--- src/rtl/alu_arbiter.sv ---
// alu_arbiter: shares one single-cycle ALU between two requesters.
//
// Round-robin arbitration over two valid/ready request channels. Each
// accepted request has its ALUControl code and operands registered. The
// ALU evaluates the registered operands in EXEC. The registered result is
// then presented on the shared response bus until the granted requester
// accepts it.
//
// Ports
//   clk          system clock, all state changes on the rising edge
//   rst_n        synchronous active-low reset
//   req_valid    [1:0]        per-requester request valid
//   req_ready    [1:0]        per-requester accept (one-hot or zero, IDLE only)
//   req_ctrl0/1  [CTRL_W-1:0] requester ALUControl code
//   req_a0/1     [WIDTH-1:0]  requester operand A
//   req_b0/1     [WIDTH-1:0]  requester operand B
//   rsp_valid    [1:0]        per-requester response valid (one-hot or zero)
//   rsp_ready    [1:0]        per-requester response accept
//   rsp_result   [WIDTH-1:0]  registered result of the granted op
//   rsp_zero                  registered zero flag of the granted op
//   rsp_err                   op code was illegal, result forced to 0
//   busy                      high whenever the FSM is not IDLE

// Single-cycle datapath ALU. Illegal codes produce 0; the arbiter
// overrides the outputs for those codes anyway.
module alu #(
  parameter int WIDTH  = 32,
  parameter int CTRL_W = 3
) (
  input  logic [CTRL_W-1:0] alu_control,
  input  logic [WIDTH-1:0]  a,
  input  logic [WIDTH-1:0]  b,
  output logic [WIDTH-1:0]  result,
  output logic              zero_flag
);

  localparam logic [CTRL_W-1:0] OP_AND = CTRL_W'(0);
  localparam logic [CTRL_W-1:0] OP_OR  = CTRL_W'(1);
  localparam logic [CTRL_W-1:0] OP_ADD = CTRL_W'(2);
  localparam logic [CTRL_W-1:0] OP_SUB = CTRL_W'(6);
  localparam logic [CTRL_W-1:0] OP_SLT = CTRL_W'(7);

  always_comb begin
    result = '0;
    case (alu_control)
      OP_AND:  result = a & b;
      OP_OR:   result = a | b;
      OP_ADD:  result = a + b;
      OP_SUB:  result = a - b;
      OP_SLT:  result = ($signed(a) < $signed(b)) ? WIDTH'(1) : '0;
      default: result = '0;
    endcase
  end

  assign zero_flag = (result == '0);

endmodule

module alu_arbiter #(
  parameter int WIDTH  = 32,
  parameter int CTRL_W = 3
) (
  input  logic              clk,
  input  logic              rst_n,
  input  logic [1:0]        req_valid,
  output logic [1:0]        req_ready,
  input  logic [CTRL_W-1:0] req_ctrl0,
  input  logic [CTRL_W-1:0] req_ctrl1,
  input  logic [WIDTH-1:0]  req_a0,
  input  logic [WIDTH-1:0]  req_a1,
  input  logic [WIDTH-1:0]  req_b0,
  input  logic [WIDTH-1:0]  req_b1,
  output logic [1:0]        rsp_valid,
  input  logic [1:0]        rsp_ready,
  output logic [WIDTH-1:0]  rsp_result,
  output logic              rsp_zero,
  output logic              rsp_err,
  output logic              busy
);

  typedef enum logic [1:0] {IDLE, EXEC, RESP} state_t;

  state_t            state;
  state_t            state_next;
  logic              ptr;
  logic              grant_q;
  logic [CTRL_W-1:0] ctrl_q;
  logic [WIDTH-1:0]  a_q;
  logic [WIDTH-1:0]  b_q;

  logic              grant_any;
  logic              grant_sel;
  logic              rsp_done;
  logic              ctrl_illegal;
  logic [WIDTH-1:0]  alu_result;
  logic              alu_zero;

  // The ALU only ever sees the registered operands, so requesters may change
  // their inputs freely once accepted.
  alu #(.WIDTH(WIDTH), .CTRL_W(CTRL_W)) u_alu (
    .alu_control (ctrl_q),
    .a           (a_q),
    .b           (b_q),
    .result      (alu_result),
    .zero_flag   (alu_zero)
  );

  assign ctrl_illegal = !(ctrl_q inside {CTRL_W'(0), CTRL_W'(1), CTRL_W'(2),
                                         CTRL_W'(6), CTRL_W'(7)});

  // Grant decision. It is gated by rst_n so that req_ready reads zero while
  // reset is held, even though the FSM already sits in IDLE.
  always_comb begin
    grant_any = 1'b0;
    grant_sel = 1'b0;
    if (state == IDLE && rst_n) begin
      case (req_valid)
        2'b01: begin grant_any = 1'b1; grant_sel = 1'b0; end
        2'b10: begin grant_any = 1'b1; grant_sel = 1'b1; end
        2'b11: begin grant_any = 1'b1; grant_sel = ptr;  end
        default: ;
      endcase
    end
  end

  assign req_ready = grant_any ? (grant_sel ? 2'b10 : 2'b01) : 2'b00;
  // Only the granted requester's rsp_ready completes the response.
  assign rsp_done  = (state == RESP) && rsp_ready[grant_q];
  assign rsp_valid = (state == RESP) ? (grant_q ? 2'b10 : 2'b01) : 2'b00;
  assign busy      = (state != IDLE);

  always_comb begin
    state_next = state;
    case (state)
      IDLE:    if (grant_any) state_next = EXEC;
      EXEC:    state_next = RESP;
      RESP:    if (rsp_done) state_next = IDLE;
      default: state_next = IDLE;
    endcase
  end

  // The pointer moves only when a response completes. Back-to-back
  // contention therefore alternates, and a lone requester never takes
  // priority away from the other.
  always_ff @(posedge clk) begin
    if (!rst_n) begin
      state      <= IDLE;
      ptr        <= 1'b0;
      grant_q    <= 1'b0;
      ctrl_q     <= '0;
      a_q        <= '0;
      b_q        <= '0;
      rsp_result <= '0;
      rsp_zero   <= 1'b0;
      rsp_err    <= 1'b0;
    end else begin
      state <= state_next;
      if (grant_any) begin
        grant_q <= grant_sel;
        ctrl_q  <= grant_sel ? req_ctrl1 : req_ctrl0;
        a_q     <= grant_sel ? req_a1 : req_a0;
        b_q     <= grant_sel ? req_b1 : req_b0;
      end
      if (state == EXEC) begin
        rsp_result <= ctrl_illegal ? '0   : alu_result;
        rsp_zero   <= ctrl_illegal ? 1'b1 : alu_zero;
        rsp_err    <= ctrl_illegal;
      end
      if (rsp_done) ptr <= ~grant_q;
    end
  end

endmodule

--- config.mk ---
export PLATFORM = asap7
export DESIGN_NAME = alu_arbiter
export DESIGN_NICKNAME = d
export VERILOG_FILES = /design/src/rtl/alu_arbiter.sv
export SDC_FILE = /design/constraint.sdc
export NUM_CORES = 1
export LEC_CHECK = 0
export CORE_ASPECT_RATIO = 1.4
export CORE_MARGIN = 1
export CORE_UTILIZATION = 30
export CORNER = BC
export DETAILED_ROUTE_END_ITERATION = 10
export DONT_BUFFER_PORTS = 1
export PLACE_DENSITY = 0.54
export SYNTH_ARGS = -nofsm -noshare
export SYNTH_HDL_FRONTEND = slang
export SYNTH_SLANG_ARGS = --single-unit
--- constraint.sdc ---
# times in ps, capacitances in fF
create_clock -name clk -period 709 [get_ports clk]
set_input_delay 35.45 -clock clk [delete_from_list [all_inputs] [get_ports clk]]
set_output_delay 35.45 -clock clk [all_outputs]
set_load 0.5 [all_outputs]
==> flow_summary.ini, run 1 <==
[outcome]
run_status = complete, no violations

[die]
io-pin-count = 179
dieWidth_um = 21.4
rows = 100
die_h_um = 29.2
die_area_um2 = 625
start_util_pct = 30.2
core_um2 = 523

[clocking]
clock-root-buffer = BUFx8
cts_tree = done
cts_resized = 0
cts_buffers = 9
insertion_delay_ps = 49
cts_buffer_depth = 2
htree_num_levels = 3
cts_setup_buffers = 0
clock-sinks = 105
cts.clk_slew.worst_paths_ps = 19

[timing]
skew_ps = 4.13
period_needed_ps = 440
final_hold_viol_count = 0
worstMarginPinSlew_ps = 242
setup_viol = 0
fin_crit_sh_pct = 62.1
fmax_mhz = 2270
drv_slew = 0
rsz0062_at_grt = no
setup_tns_ps = 0
slew_headroom_pct = 24.2

[pwr]
pwr-share-seq_pct = 30.6
p_per_area_nw_per_um2 = 5690
swShare_pct = 40.8
internal_power_uw = 553
power_switching_uw = 382
combPwrFrac_pct = 50.3
vdd_drop_max_uv = 1520
p_leak_nw = 111
p_clk_share_pct = 19.1

[detailed_routing]
drc_errors = 0
routed_via_density = 8.57
drt-pass1-iter-count = 4
wl_per_cell_um = 3.35
routed_wl_um = 4920
final_antenna_net_count = 0
vias = 12600
first_iter_violations = 351

[logic_synthesis]
yosysTopAreaCellShare_pct = 19.3
syn_area_per_cell_um2 = 0.122
yosysWarnings = 1
netlist_area_um2 = 158
synth_seq_cells = 105
synth_top_flop_cell = DFFHQNx1
ys_seq_area_share_pct = 19.3
synth_largest_area_cell = DFFHQNx1
synth_area_leaders = DFFHQNx1, AND2x2, AO222x2, XNOR2x2, MAJx2
synth_fp_nets = 1440
ys_types = 49
ys_async_sr_fraction_pct = 0
syn-instance-count = 1298

[setup_path]
worstRegToRegCells = 11
end_kind = flop
start_kind = flop
worstPathMaxFanout = 24
path_class = flop to flop
required_ps = 748
r2r_setup_slack_ps = 269
cp.arrival_ps = 479

[global_routing]
grt.overflow.total = 0
grt_start_max_net_pins = 82
grt_pass1_vias = 11600
track_usage_pct = 9.27
grt_pass1_wl_um = 7090

[placed_design]
hpwlAfterDp_um = 3850
io_buffers = 0
place_congestion = 0.621
placed_area_um2 = 156

[cells_and_area]
final_util_pct = 31.3
nFillCells = 2486
fin_area_um2 = 164
drive_gt1_share_pct = 48.3
fin_nets = 1406
syn_to_final_growth_pct = 3.66
n_antenna_cell = 0

[run]
cap_violations = 0

[min_path]
holdPathStages = 2
hp-class = input pin to flop
[cell usage in the layout, fill, tap and decap left out, types with 20 or more instances in the layout]
master    instances
AND2x2          148
INVx1           127
DFFHQNx1        105
NAND2x1          76
AO222x2          70
BUFx2            57
MAJx2            56
AO21x1           51
OA211x2          51
OA21x2           50
XNOR2x2          50
OR2x2            48
AND3x1           31
OR3x1            31
AOI211x1         30
AND4x1           30
NOR2x1           28
OAI21x1          24
XOR2x2           24
OR4x1            20
[logic make-up after synthesis]
| family | after synthesis | share of synthesized area [%] |
|---|---|---|
| simple gates | 438 | 25.5 |
| buf+inv | 234 | 8.82 |
| compound gates | 387 | 33.7 |
| flops | 105 | 19.3 |
| xor+xnor | 76 | 7.72 |
| fa+ha+maj | 58 | 4.90 |
[stage by stage]
step | setup WS, ps | power, mW | hold slack [ps] | std cells
after floorplan | 362 | 0.711 | 39.0 | 1298
after global placement | 272 | 0.751 | 41.5 | 1395
after detailed placement | 268 | 0.753 | 41.5 | 1396
after CTS | 270 | 0.936 | 0.0283 | 1465
after global routing | 259 | 0.961 | 0.00503 | 1469
final | 269 | 0.934 | 3.05 | 1469
[cell type report]
type	count	area [um^2]	area share [%]
well taps	200	5.83	3.55
multi-input cells	959	114	69.3
clock inverters	7	2.01	1.23
clock buffers	9	1.57	0.960
inverters	127	5.55	3.39
repair buffers	62	4.77	2.91
flip-flops and latches	105	30.6	18.7
[sequential cells by signal (all words and copies together) (netlist names), 2 cells and up]
signal      count
ctrl_q          3
rsp_result     32
a_q            32
b_q            32
state           2
[Yosys cell counts, drive strengths merged (48+ instances only)]
cell,number
OA21,50
INV,127
DFFHQN,105
MAJ,56
OA211,51
AND2,149
NAND2,76
BUF,107
OR2,48
XNOR2,52
AO21,51
AO222,70
[path summary, 6_finish.rpt]
path                     startpoint                     to
max          ctrl_q[0]$_SDFFE_PN0P_  rsp_zero$_SDFFE_PN0P_
min                      req_b1[24]   b_q[24]$_SDFFE_PN0P_
max reg2reg  ctrl_q[0]$_SDFFE_PN0P_  rsp_zero$_SDFFE_PN0P_
min reg2reg    rsp_err$_SDFFE_PN0P_   rsp_err$_SDFFE_PN0P_
[routing by layer]
layer	wire length (um)	part of all wire [%]	global-route usage (%)
M4	276	5.6	1.91
M5	235	4.8	3.16
M7	1	0.020	0
M3	2720	55	21.7
M6	0	0	0
M2	1680	34	17.7
[power by group through the flow]
stage / sequential [mW] / clock [mW] / combinational (mW)
after global routing: 0.288 / 0.188 / 0.485
after detailed placement: 0.295 / 0 / 0.458
after floorplan: 0.274 / 0 / 0.437
final: 0.286 / 0.179 / 0.470
after CTS: 0.287 / 0.182 / 0.467
after global placement: 0.295 / 0 / 0.457
[worst max-delay path, stage by stage (launching register included)]
cell	delay [ps]
DFFHQNx1	109
INVx1	30
BUFx3	36
OR3x1	50
OA22x2	25
OA21x2	18
AND5x1	30
AND5x1	31
AND5x1	31
AND4x1	21
AND4x1	23
AO33x2	21
[repair_timing]
action,in CTS,in global routing
hold buffers,53,4
setup endpoints to repair,0,0
endpoints found under the hold margin,53,4
No activity file was read; power rests on OpenSTA's default activity.
==> run 2, diff against run 1 <==
--- a/config.mk
+++ b/config.mk
@@ -5,6 +5,7 @@
 export SDC_FILE = /design/constraint.sdc
 export NUM_CORES = 1
 export LEC_CHECK = 0
+export ABC_AREA = 1
 export CORE_ASPECT_RATIO = 1.4
 export CORE_MARGIN = 1
 export CORE_UTILIZATION = 30
==> constraint.sdc (replaced) <==
# times in ps, capacitances in fF
create_clock -name clk -period 450 [get_ports clk]
set_input_delay 22.5 -clock clk [delete_from_list [all_inputs] [get_ports clk]]
set_output_delay 22.5 -clock clk [all_outputs]
set_load 0.5 [all_outputs]
==> run 2 against run 1 <==
  * The run now ends with hold timing unresolved
  * Die area up 9.5%
  * Critical endpoint unchanged
  * Critical path depth up 3
  * Critical path type unchanged
  * Highest routed layer is now M5
  * Cell count up 29%
  * Routed wire length down 1.4%
==> flow_summary.ini, run 2 <==
[setup_path]
critPathTopFamily = simple AND/OR/NAND/NOR gates
start_kind = flop
slowest_stage = INVx1
max_stage_delay_ps = 75
r2r_setup_slack_ps = 93
cp_num_buf_inv = 2
worstPathMaxFanout = 19
crit_path_cell_trace = INVx1 -> NOR2x1 -> NAND2x2 -> INVx1 -> AOI22x1 -> AND3x1 -> NAND3x1 -> NOR2x1 -> NAND2x1 -> NOR2x1 -> NAND3x1 -> NOR2x1 -> NAND2x1 -> AOI21x1
worstRegToRegCells = 14
cpMostUsedCell = NOR2x1
required_ps = 484
cp.arrival_ps = 391
timing.rr.end = rsp_zero$_SDFFE_PN0P_
end_kind = flop
r2r_start = ctrl_q[0]$_SDFFE_PN0P_
path_class = flop to flop

[timing]
skew_ps = 5.57
drv_slew = 0
fin_crit_sh_pct = 79.3
setup_viol = 0
setup_tns_ps = 0
final_hold_viol_count = 4
rsz0062_at_grt = no
fmax_mhz = 2800
slew_headroom_pct = 53.4
holdWs_ps = -3.14
layout_setup_ws_ps = 93.0
worstMarginPinSlew_ps = 149
period_needed_ps = 357

[clocking]
cts_resized = 0
htree_num_levels = 3
clock-root-buffer = BUFx8
cts_setup_buffers = 0
cts_tree = done
cts_hold_buf = 140
cts.clk_slew.worst_paths_ps = 21
clock-sinks = 105
cts_buffer_depth = 2
cts_buffers = 9
insertion_delay_ps = 48

[die]
dieWidth_um = 22.4
die_area_um2 = 684
die_h_um = 30.5
rows = 105
io-pin-count = 179
core_um2 = 577
start_util_pct = 30.3

[logic_synthesis]
syn_area_per_cell_um2 = 0.109
yosysTopAreaCellShare_pct = 17.5
netlist_area_um2 = 175
ys_seq_area_share_pct = 17.5
synth_fp_nets = 1739
syn-instance-count = 1597
yosysMostFrequentCell = INVx1
synth_seq_cells = 105
synth_largest_area_cell = DFFHQNx1
synth_area_leaders = DFFHQNx1, AOI21x1, NAND2x1, NOR2x1, OAI21x1
synth_top_flop_cell = DFFHQNx1
ys_types = 38
yosysWarnings = 1
synth_commonest_cells = INVx1, NAND2x1, NOR2x1, AOI21x1, OAI21x1
ys_async_sr_fraction_pct = 0

[outcome]
run_status = finished with violations
failed_checks = hold timing

[placed_design]
hpwlAfterDp_um = 4020
place_ws_ps = 100
place_congestion = 0.622
dp_cells = 1736
io_buffers = 0

[cells_and_area]
finalNonFillerCells = 1894
drive_gt1_share_pct = 28.4
fin_nets = 1821
syn_to_final_growth_pct = 7.83
n_antenna_cell = 0
top_regs = a_q x32, b_q x32, rsp_result x32
most-common-layout-cells = INVx1, NAND2x1, NOR2x1
final_common_cell = INVx1

[global_routing]
grt_pass1_wl_um = 7150
track_usage_pct = 8.53
grt_pass1_vias = 12500
grt_start_max_net_pins = 70
grt.overflow.total = 0

[detailed_routing]
final_antenna_net_count = 0
wl_per_cell_um = 2.56
first_iter_violations = 185
drt-pass1-iter-count = 4
vias = 13400
routed_via_density = 7.06
drc_errors = 0
routed_wl_um = 4850

[min_path]
min_from = rst_n
holdPathStages = 2
hp-class = input pin to flop
worstHoldEndpoint = b_q[29]$_SDFFE_PN0P_

[pwr]
vdd_drop_max_uv = 2300
p_per_area_nw_per_um2 = 8110
p_leak_nw = 121

[run]
cap_violations = 0
[run 2: cell types whose count changed after synthesis, moves of 53 or more]
cell / change
NOR2x1: +168
AOI21x1: +148
NAND2x1: +133
INVx1: +95
OAI21x1: +93
AO222x2: -70
AND2x2: -57
MAJx2: -53
[run 2: worst max path at each step]
stage                           start  depth (start not counted)                     to
2_1_floorplan     b_q[1]$_SDFFE_PN0P_                         16  rsp_zero$_SDFFE_PN0P_
3_3_place_gp   ctrl_q[0]$_SDFFE_PN0P_                         14  rsp_zero$_SDFFE_PN0P_
3_5_place_dp   ctrl_q[0]$_SDFFE_PN0P_                         14  rsp_zero$_SDFFE_PN0P_
4_1_cts        ctrl_q[0]$_SDFFE_PN0P_                         14  rsp_zero$_SDFFE_PN0P_
5_1_grt        ctrl_q[0]$_SDFFE_PN0P_                         14  rsp_zero$_SDFFE_PN0P_
6_report       ctrl_q[0]$_SDFFE_PN0P_                         14  rsp_zero$_SDFFE_PN0P_
[run 2: logic make-up (layout without fill, tap and decap cells)]
family	after synthesis	in the layout	share of synthesized area, %
adders and majority gates	5	5	0.459
AOI/OAI and AO/OA	521	521	33.9
xor gates and xnor gates	74	74	6.80
DFF	105	105	17.5
buffers and inverters	315	402	10.1
and+or+nand+nor	577	577	31.2
[run 2: power breakdown]
| group | switching (mW) | leakage, nW | internal [mW] |
|---|---|---|---|
| sequential | 0.0423 | 17.1 | 0.395 |
| clock | 0.161 | 2.19 | 0.110 |
| combinational | 0.495 | 101 | 0.325 |
[run 2: cell type report]
type / count / area [um^2]
well taps: 210 / 6.12
flip-flops and latches: 105 / 30.6
clock inverters: 7 / 1.82
multi-input cells: 1177 / 126
fillers: 2786 / 389
inverters: 235 / 10.5
repair buffers: 151 / 11.2
clock buffers: 9 / 1.57
[run 2: stage by stage]
step / util, % / power (mW) / hold slack [ps] / instance area [um^2]
4_1_cts: 32.6 / 1.54 / 0.0353 / 188
2_1_floorplan: - / 1.16 / 27.4 / 175
6_report: 32.6 / 1.53 / -3.14 / 188
5_1_grt: 32.6 / 1.58 / 0.262 / 188
3_5_place_dp: 30.2 / 1.22 / 28.8 / 175
3_3_place_gp: 30.2 / 1.22 / 28.6 / 175
[run 2: routing by layer]
layer	wire (um)	global-route usage, %	vias to the layer above	share of wire, %
M2	1940	19.4	7297	40
M3	2350	17.5	663	48
M7	0	0	-	0
M4	429	2.46	88	8.8
M6	0	0	0	0
M5	130	1.95	0	2.7
M1	-	-	5319	-
==> run 3, diff against run 2 <==
==> constraint.sdc (replaced) <==
# times in ps, capacitances in fF
create_clock -name clk -period 340 [get_ports clk]
set_input_delay 17 -clock clk [delete_from_list [all_inputs] [get_ports clk]]
set_output_delay 17 -clock clk [all_outputs]
set_load 0.5 [all_outputs]
==> run 3 against run 2 <==
  * The run now ends clean
  * Setup slack got worse by 62 ps
  * First-iteration DRC count increased by 35%
  * Global-route usage increased by 0.098 points
  * Sequential share of layout area decreased by 0.31 points
  * Critical path type unchanged
==> flow_summary.ini, run 3 (same netlist as run 2, synthesis figures left out) <==
[placed_design]
place_congestion = 0.611
hpwlAfterDp_um = 4060
io_buffers = 0

[pwr]
internal_power_mw = 1.15
pwr-share-seq_pct = 27.5
p_per_area_nw_per_um2 = 10800
swShare_pct = 44.8
p_leak_nw = 125
power_switching_uw = 931
combPwrFrac_pct = 53.4
p_clk_share_pct = 19.1
vdd_drop_max_uv = 3180

[timing]
worstMarginPinSlew_ps = 153
period_needed_ps = 309
rsz0062_at_grt = no
fin_crit_sh_pct = 90.8
slew_headroom_pct = 52.3
fmax_mhz = 3240
setup_tns_ps = 0
setup_viol = 0
skew_ps = 4.93
final_hold_viol_count = 0
drv_slew = 0

[cells_and_area]
final_util_pct = 33.3
fin_nets = 1862
syn_to_final_growth_pct = 9.95
final_common_cell = INVx1
most-common-layout-cells = INVx1, NAND2x1, NOR2x1
top_regs = a_q x32, b_q x32, rsp_result x32
nFillCells = 2752
n_antenna_cell = 0
ff_latch_area_um2 = 30.6
drive_gt1_share_pct = 30.1
multi_input_area_um2 = 126

[min_path]
hp-class = input pin to flop
holdPathStages = 4

[setup_path]
critPathTopFamily = simple AND/OR/NAND/NOR gates
slowest_stage = DFFHQNx1
path_class = flop to flop
max_stage_delay_ps = 47
end_kind = flop
cp_num_buf_inv = 2
cp_num_cells = 17
worstPathMaxFanout = 5
worstRegToRegCells = 17
crit_path_cell_trace = INVx1 -> NOR2x1 -> FAx1 -> INVx1 -> NOR2x1 -> AOI21x1 -> OAI21x1 -> XOR2x2 -> NAND2x1 -> NAND3x1 -> NOR2x1 -> NAND2x1 -> NOR2x1 -> NAND3x1 -> NOR2x1 -> NAND2x1 -> AOI21x1
cpMostUsedCell = NOR2x1
cp.arrival_ps = 354
required_ps = 386
start_kind = flop

[die]
die_h_um = 30.5
core_um2 = 577
rows = 105
io-pin-count = 179
die_area_um2 = 684
dieWidth_um = 22.4
start_util_pct = 30.3

[global_routing]
grt.overflow.total = 0
track_usage_pct = 8.62
grt_pass1_vias = 12700
grt_pass1_wl_um = 7210
grt_start_max_net_pins = 70

[clocking]
clock-sinks = 105
htree_num_levels = 3
cts_buffer_depth = 2
clock-root-buffer = BUFx8
cts_resized = 0
cts.clk_slew.worst_paths_ps = 20
cts_buffers = 9
insertion_delay_ps = 47
cts_tree = done

[detailed_routing]
drc_errors = 0
drt-pass1-iter-count = 4
m3_length_um = 2420
routed_via_density = 7.01
first_iter_violations = 249
final_antenna_net_count = 0
wl_per_cell_um = 2.53
vias = 13600
wl_m4_um = 450
wl_m2_um = 1910
routed_wl_um = 4900

[outcome]
run_status = complete, no violations

[run]
cap_violations = 0
==> run 3: tightest hold or removal path: cells and delay by family <==
kind,cells,cell delay [ps]
buffers and inverters,2,23
AND/OR/NAND/NOR,1,14
AO/OA/AOI/OAI,1,13
==> run 3: path summary, 6_finish.rpt <==
check	from	to	slack (ps)
max	a_q[0]$_SDFFE_PN0P_	rsp_zero$_SDFFE_PN0P_	31
min	req_b0[4]	b_q[4]$_SDFFE_PN0P_	6
max reg2reg	a_q[0]$_SDFFE_PN0P_	rsp_zero$_SDFFE_PN0P_	31
min reg2reg	rsp_result[4]$_SDFFE_PN0P_	rsp_result[4]$_SDFFE_PN0P_	41
==> run 3: layout make-up <==
cell class | instances | area share, %
well taps | 210 | 3.19
inverters | 235 | 5.49
repair buffers | 192 | 7.52
clock inverters | 6 | 0.964
clock buffers | 10 | 1.05
multi-input cells | 1177 | 65.8
flip-flops and latches | 105 | 15.9
==> run 3: per-stage QoR <==
step           cell area [um^2]  instances  power, mW  setup slack (ps)  hold slack [ps]
2_1_floorplan               175       1597       1.53              41.1             21.9
3_3_place_gp                176       1753       1.62              29.2             23.1
3_5_place_dp                176       1753       1.63              27.3             23.3
4_1_cts                     192       1935       2.09              31.2             2.22
5_1_grt                     192       1935       2.15              16.2             3.21
6_report                    192       1935       2.08              31.2             6.25
==> run 3: power by group through the flow <==
stage	registers (mW)	logic, mW	clock network (mW)
final	0.572	1.11	0.397
after floorplan	0.570	0.960	0
after global routing	0.575	1.16	0.418
after global placement	0.589	1.03	0
after detailed placement	0.590	1.04	0
after CTS	0.573	1.11	0.404
==> run 3: repair_timing <==
action	CTS	global route
hold buffers	166	0
setup buffers	0	0
hold endpoints to repair	83	0
==> run 3: layer usage <==
metal / vias to the layer above / part of all wire (%) / track usage (%)
M6: 0 / 0 / 0
M4: 78 / 9.2 / 2.54
M7: - / 0 / 0
M1: 5400 / - / -
M3: 700 / 49 / 18.0
M5: 2 / 2.4 / 2.08
M2: 7394 / 39 / 19.1
